`src/rtl/icache_pkg.sv`:
```
// icache_pkg: shared definitions for the instruction cache.
//   - FSM state encoding
//   - default significant address width
//   - instruction width
//   - memctrl word-request address width
package icache_pkg;

  localparam int unsigned ICACHE_ADDR_BITS = 18;
  localparam int unsigned INST_W           = 32;
  localparam int unsigned MEMREQ_ADDR_W    = 32;

  typedef enum logic [1:0] {
    IDLE  = 2'd0,
    FETCH = 2'd1,
    DRAIN = 2'd2
  } icache_state_e;

  // Fills are always whole words, so the request address drops the byte offset.
  function automatic logic [MEMREQ_ADDR_W-1:0] word_align(input logic [MEMREQ_ADDR_W-1:0] a);
    return {a[MEMREQ_ADDR_W-1:2], 2'b00};
  endfunction

endpackage

```
`src/rtl/icache_array.sv`:
```
// icache_array: valid/tag/data storage for a direct-mapped, one-word-per-line cache.
// Ports:
//   clk_i, rst_ni          clock, async active-low reset (clears valid bits only)
//   rd_index_i, rd_tag_i   lookup address fields
//   hit_o, rd_data_o       combinational lookup result
//   we_i                   write strobe (caller already gates with global ready)
//   wr_index_i, wr_tag_i, wr_data_i  line to install
module icache_array #(
  parameter int unsigned INDEX_BITS = 6,
  parameter int unsigned TAG_BITS   = 10,
  parameter int unsigned DATA_W     = 32
) (
  input  logic                  clk_i,
  input  logic                  rst_ni,
  input  logic [INDEX_BITS-1:0] rd_index_i,
  input  logic [TAG_BITS-1:0]   rd_tag_i,
  output logic                  hit_o,
  output logic [DATA_W-1:0]     rd_data_o,
  input  logic                  we_i,
  input  logic [INDEX_BITS-1:0] wr_index_i,
  input  logic [TAG_BITS-1:0]   wr_tag_i,
  input  logic [DATA_W-1:0]     wr_data_i
);

  localparam int unsigned LINES = 1 << INDEX_BITS;

  logic [LINES-1:0]    valid_q;
  logic [TAG_BITS-1:0] tag_q  [LINES];
  logic [DATA_W-1:0]   data_q [LINES];

  always_ff @(posedge clk_i or negedge rst_ni) begin
    if (!rst_ni) begin
      valid_q <= '0;
    end else if (we_i) begin
      valid_q[wr_index_i] <= 1'b1;
    end
  end

  // Tag/data need no reset: they are qualified by valid.
  always_ff @(posedge clk_i) begin
    if (we_i) begin
      tag_q[wr_index_i]  <= wr_tag_i;
      data_q[wr_index_i] <= wr_data_i;
    end
  end

  assign hit_o     = valid_q[rd_index_i] && (tag_q[rd_index_i] == rd_tag_i);
  assign rd_data_o = data_q[rd_index_i];

endmodule

```
`src/rtl/icache.sv`:
```
// icache: direct-mapped instruction cache between IF and the memory controller.
// Ports:
//   clk_in, rst_in, rdy_in                  clock, async active-low reset, global ready
//   if_icache_en_in, if_icache_inst_addr_in fetch request from IF
//   icache_if_rdy_out, icache_if_miss_out,
//   icache_if_inst_inst_out                 registered response pulses to IF
//   icache_memctrl_en_out, _addr_out        word read request to memctrl
//   memctrl_icache_rdy_in, _inst_in         fill response
//   rob_icache_rst_in                       flush from ROB
//
// state | meaning
// IDLE  | accept fetches; hits answered next cycle
// FETCH | miss outstanding, response owed to IF
// DRAIN | miss outstanding after a flush; fill line, no response
module icache
  import icache_pkg::*;
#(
  parameter int unsigned INDEX_BITS = 6,
  parameter int unsigned ADDR_BITS  = ICACHE_ADDR_BITS
) (
  input  logic                     clk_in,
  input  logic                     rst_in,
  input  logic                     rdy_in,
  input  logic                     if_icache_en_in,
  input  logic [31:0]              if_icache_inst_addr_in,
  output logic                     icache_if_rdy_out,
  output logic                     icache_if_miss_out,
  output logic [INST_W-1:0]        icache_if_inst_inst_out,
  output logic                     icache_memctrl_en_out,
  output logic [MEMREQ_ADDR_W-1:0] icache_memctrl_addr_out,
  input  logic                     memctrl_icache_rdy_in,
  input  logic [INST_W-1:0]        memctrl_icache_inst_in,
  input  logic                     rob_icache_rst_in
);

  localparam int unsigned TAG_BITS = ADDR_BITS - INDEX_BITS - 2;

  icache_state_e state_q, state_d;

  logic                     rdy_q, rdy_d;
  logic                     miss_q, miss_d;
  logic [INST_W-1:0]        inst_q, inst_d;
  logic                     mem_en_q, mem_en_d;
  logic [MEMREQ_ADDR_W-1:0] mem_addr_q, mem_addr_d;
  logic                     fill_we;

  logic [INDEX_BITS-1:0] rd_index, wr_index;
  logic [TAG_BITS-1:0]   rd_tag, wr_tag;
  logic                  hit;
  logic [INST_W-1:0]     rd_data;

  assign rd_index = if_icache_inst_addr_in[INDEX_BITS+1:2];
  assign rd_tag   = if_icache_inst_addr_in[ADDR_BITS-1:INDEX_BITS+2];
  // The latched request address provides the fill location.
  assign wr_index = mem_addr_q[INDEX_BITS+1:2];
  assign wr_tag   = mem_addr_q[ADDR_BITS-1:INDEX_BITS+2];

  logic unused_addr_bits;
  assign unused_addr_bits = ^{if_icache_inst_addr_in[31:ADDR_BITS], if_icache_inst_addr_in[1:0]};

  icache_array #(
    .INDEX_BITS (INDEX_BITS),
    .TAG_BITS   (TAG_BITS),
    .DATA_W     (INST_W)
  ) u_array (
    .clk_i      (clk_in),
    .rst_ni     (rst_in),
    .rd_index_i (rd_index),
    .rd_tag_i   (rd_tag),
    .hit_o      (hit),
    .rd_data_o  (rd_data),
    .we_i       (fill_we && rdy_in),
    .wr_index_i (wr_index),
    .wr_tag_i   (wr_tag),
    .wr_data_i  (memctrl_icache_inst_in)
  );

  always_ff @(posedge clk_in or negedge rst_in) begin
    if (!rst_in) begin
      state_q <= IDLE;
    end else if (rdy_in) begin
      state_q <= state_d;
    end
  end

  always_comb begin
    state_d = state_q;
    unique case (state_q)
      IDLE: begin
        if (!rob_icache_rst_in && if_icache_en_in && !hit) state_d = FETCH;
      end
      FETCH: begin
        if (memctrl_icache_rdy_in)  state_d = IDLE;
        else if (rob_icache_rst_in) state_d = DRAIN;
      end
      DRAIN: begin
        if (memctrl_icache_rdy_in) state_d = IDLE;
      end
      default: state_d = IDLE;
    endcase
  end

  always_comb begin
    rdy_d      = 1'b0;
    miss_d     = 1'b0;
    inst_d     = inst_q;
    mem_en_d   = mem_en_q;
    mem_addr_d = mem_addr_q;
    fill_we    = 1'b0;
    unique case (state_q)
      IDLE: begin
        if (!rob_icache_rst_in && if_icache_en_in) begin
          if (hit) begin
            rdy_d  = 1'b1;
            inst_d = rd_data;
          end else begin
            miss_d     = 1'b1;
            mem_en_d   = 1'b1;
            mem_addr_d = word_align(if_icache_inst_addr_in);
          end
        end
      end
      FETCH: begin
        if (memctrl_icache_rdy_in) begin
          fill_we  = 1'b1;
          mem_en_d = 1'b0;
          // A flush landing on the fill cycle still installs the line but suppresses the response.
          if (!rob_icache_rst_in) begin
            rdy_d  = 1'b1;
            inst_d = memctrl_icache_inst_in;
          end
        end
      end
      DRAIN: begin
        if (memctrl_icache_rdy_in) begin
          fill_we  = 1'b1;
          mem_en_d = 1'b0;
        end
      end
      default: ;
    endcase
  end

  always_ff @(posedge clk_in or negedge rst_in) begin
    if (!rst_in) begin
      rdy_q      <= 1'b0;
      miss_q     <= 1'b0;
      inst_q     <= '0;
      mem_en_q   <= 1'b0;
      mem_addr_q <= '0;
    end else if (rdy_in) begin
      rdy_q      <= rdy_d;
      miss_q     <= miss_d;
      inst_q     <= inst_d;
      mem_en_q   <= mem_en_d;
      mem_addr_q <= mem_addr_d;
    end
  end

  assign icache_if_rdy_out       = rdy_q;
  assign icache_if_miss_out      = miss_q;
  assign icache_if_inst_inst_out = inst_q;
  assign icache_memctrl_en_out   = mem_en_q;
  assign icache_memctrl_addr_out = mem_addr_q;

endmodule

```
`config.mk`:
```
export PLATFORM = ihp-sg13g2
export DESIGN_NAME = icache
export DESIGN_NICKNAME = d
export VERILOG_FILES = /design/src/rtl/icache_pkg.sv /design/src/rtl/icache_array.sv /design/src/rtl/icache.sv
export SDC_FILE = /design/constraint.sdc
export NUM_CORES = 2
export LEC_CHECK = 0
export BUFFER_PORTS_ARGS = -buffer_cell sg13g2_buf_2
export CORE_ASPECT_RATIO = 0.9
export CORE_MARGIN = 35
export CORE_UTILIZATION = 61
export CTS_CLUSTER_SIZE = 5
export DETAILED_ROUTE_END_ITERATION = 10
export GPL_ROUTABILITY_DRIVEN = 0
export PLACE_DENSITY_LB_ADDON = 0.08
export SKIP_LAST_GASP = 1
export SLEW_MARGIN = 15
export SYNTH_ARGS = -nofsm -noshare
export SYNTH_HDL_FRONTEND = slang
export SYNTH_SLANG_ARGS = --single-unit
```
`constraint.sdc`:
```
create_clock -name clk_in -period 3 [get_ports clk_in]
set_clock_uncertainty 0.1 [all_clocks]
set_input_delay 0.3 -clock clk_in [delete_from_list [all_inputs] [get_ports clk_in]]
set_output_delay 0.3 -clock clk_in [all_outputs]
set_load 0.03 [all_outputs]
```
==> impl_metrics.yaml <==
run_status:
  run_status: "finished with violations"
  violations: "fanout limit"
timing:
  fin_ws_ns: 0.154
  hold_slack_ns: 0.184
  tightest_slew_ns: 0.617
  finalCritPeriodShare: 0.949
  rsz0062_at_grt: "false"
  setup_violations: 0
  drv_fanout: 4
  finalHoldViolations: 0
  finalCriticalPeriod_ns: 2.85
  relSlewSlack: 0.754
  fmaxAchievable_mhz: 351
  slew_violations: 0
power_and_ir_drop:
  pwr_density_cell_nw_per_um2: 397
  vdd_drop_max_mv: 8.04
  p_leak_nw: 8100
yosys:
  synth-seq-cells: 2819
  yosys_warnings: 1
  ys_types: 40
  syn_area_per_cell_sq_um: 27.6
  synth.yosys.seq_area_share: 0.583
  synth.cell_area_sq_um: 237000
  syn_inst: 8586
detailed_routing:
  route.metal3.wl_um: 262000
  wl_metal2_um: 284000
  routed_wl_um: 569000
  post_drt_wl_per_cell_um: 44.4
  wl_metal4_um: 21400
  highest_layer: "Metal5"
  vias_per_cell: 6.46
  drtIter0Drc: 5405
  drt-pass1-iter-count: 5
  drc: 0
  vias: 82900
  ant_nets: 0
setup_path:
  crit_fanout: 7
  worst-path-buf-inv: 2
  r2r-end: "u_array.data_q[0][16]$_DFFE_PP_"
  crit_start: "state_q[1]$_DFFE_PN0P_"
  cp_top_family: "simple AND/OR/NAND/NOR gates"
  cp_slowest_cell: "nand2_1"
  setup.worst_path.end_class: "flip-flop"
  worstPathRequired_ns: 3.27
  crit_top_cell: "nand2b_1"
  r2r_cells: 8
  crit_path_start_kind: "flip-flop"
  critPathMaxStageDelay_ns: 0.48
  reg2reg_from: "state_q[1]$_DFFE_PN0P_"
  path_cells: "nand2b_1 -> a21oi_1 -> nand2b_1 -> nor3_1 -> nand2_1 -> buf_2 -> buf_1 -> mux2_1"
  r2r_setup_slack_ns: 0.15
  worstSetupPathType: "reg2reg"
  critPathArrivalTime_ns: 3.12
flow_run:
  drv_cap: 0
hold_path:
  hold_depth: 1
  whs_endpoint: "u_array.valid_q[11]$_DFFE_PN0P_"
  min_from: "u_array.valid_q[11]$_DFFE_PN0P_"
  worstHoldPathType: "reg2reg"
floorplan:
  die_h_um: 661
  start_util: 0.616
  die_area_sq_um: 481000
  row_count: 155
  pin_count: 137
  coreArea_sq_um: 385000
  tap_cells: 0
  fp.dieW_um: 727
global_routing:
  antenna_found_initial: 14
  grt_max_degree: 17
  grtUsageTotal: 0.147
  grt_pass1_wl_um: 795000
  grt_pass1_vias: 86400
  overflow: 0
layout:
  nNetsFinal: 12800
  final_common_cell: "dfrbpq_1"
  synthToLayoutAreaGrowth_pct: 25.6
  nFillCells: 13200
  drive_gt1_frac: 0.108
  mostFrequentLayoutCells: "2819 x dfrbpq_1, 2791 x mux2_1, 2688 x tiehi"
clock_tree:
  insertion_delay_ns: 0.50
  cts_buffers: 709
  cts_tree: "built"
  clockBufferDepth: 4
  cts-root-buf: "buf_16"
  cts_sinks: 2819
  htree_levels: 7
  clk_pin_slew_ns: 0.02
place:
  io_buffers: 132
  pre_cts_slack_ns: -0.295
  place_hpwl_um: 424000
final cells by class:
class / instances / area (sq um) / area share
antenna: 11 / 59.9 / 0.000201
clock buffer: 785 / 35600 / 0.120
clock inverter: 1 / 5.44 / 0.0000183
inverter: 15 / 96.2 / 0.000323
multi-input combinational: 4770 / 88400 / 0.297
sequential: 2819 / 138000 / 0.464
tie: 2690 / 19500 / 0.0656
timing repair buffer: 1735 / 15900 / 0.0536
flip-flops by register name (all words and copies together) (netlist names):
signal and count:
u_array.data_q 2048, icache_memctrl_en_out 1, u_array.valid_q 64, icache_if_rdy_out 1, icache_if_inst_inst_out 32, u_array.tag_q 640
state_q 2, icache_if_miss_out 1, icache_memctrl_addr_out 30
per-stage QoR:
stage                     total power [mW]  area (sq um)  std cells  setup TNS, ns   util
final                                  118        298000      12800              0  0.774
after global routing                   120        298000      12800              0  0.774
after CTS                              118        298000      12800              0  0.774
after detailed placement              65.6        261000      12000         -15.51  0.678
after global placement                65.3        261000      12000         -17.80  0.678
after floorplan                       63.2        257000      11300              0      -
what timing repair did:
| item | CTS | global route |
|---|---|---|
| setup buffers | 0 | 0 |
| endpoints found under the setup margin | 2 | 2 |
| gates resized for setup | 1 | 1 |
| endpoints found under the hold margin | 407 | 0 |
| hold buffers | 64 | 0 |
synth_stat cells, drive strengths merged:
| master | number | area, sq um |
|---|---|---|
| dfrbpq | 2819 | 138000 |
| mux2 | 2791 | 50600 |
| buf | 980 | 10400 |
| mux4 | 693 | 26400 |
| nand2 | 282 | 2050 |
| o21ai | 245 | 2220 |
| nor2 | 184 | 1350 |
| nand2b | 157 | 1430 |
| a21oi | 77 | 704 |
| nand3 | 55 | 499 |
| a22oi | 53 | 575 |
| or2 | 48 | 435 |
| nor4 | 32 | 348 |
| a221oi | 30 | 435 |
| and2 | 30 | 272 |
| nor3 | 29 | 278 |
| nand4 | 26 | 283 |
| nor2b | 17 | 158 |
| inv | 15 | 96.2 |
| xnor2 | 5 | 72.6 |
| xor2 | 5 | 72.6 |
| nand3b | 3 | 38.1 |
| or4 | 3 | 43.5 |
| a21o | 2 | 25.4 |
| or3 | 2 | 25.4 |
| and3 | 1 | 12.7 |
| tiehi | 1 | 7.26 |
| tielo | 1 | 7.26 |
power by group:
part           total, mW  internal [mW]  switching (mW)
clock network       52.5           37.9            14.6
logic               7.83           4.13            3.70
registers           57.8           56.3            1.50
total                118           98.3            19.8
cells by family after synthesis:
kind of cell | after synthesis | synth area share
compound gates | 407 | 0.0167
xor+xnor | 10 | 0.000612
buf+inv | 995 | 0.0445
flops | 2819 | 0.583
mux | 3484 | 0.325
other cells | 2 | 0.0000612
simple gates | 869 | 0.0305
layer usage:
| metal | vias up | global-route usage |
|---|---|---|
| Metal5 | - | 0.000698 |
| Metal2 | 40500 | 0.343 |
| Metal4 | 75 | 0.00572 |
| Metal3 | 2271 | 0.248 |
| Metal1 | 40100 | - |
worst max path at each step:
stage | endpoint | slack [ns] | cells past startpoint
after floorplan | icache_if_inst_inst_out[0]$_DFFE_PN0P_ | 0.78 | 15
after global placement | icache_memctrl_addr_out[9]$_DFFE_PN0P_ | -0.33 | 16
after detailed placement | icache_if_inst_inst_out[16]$_DFFE_PN0P_ | -0.29 | 15
after CTS | u_array.data_q[47][20]$_DFFE_PP_ | 0.19 | 8
after global routing | u_array.data_q[43][25]$_DFFE_PP_ | 0.009 | 8
final | u_array.data_q[0][16]$_DFFE_PP_ | 0.15 | 8
(Power assumes the default switching activity.)
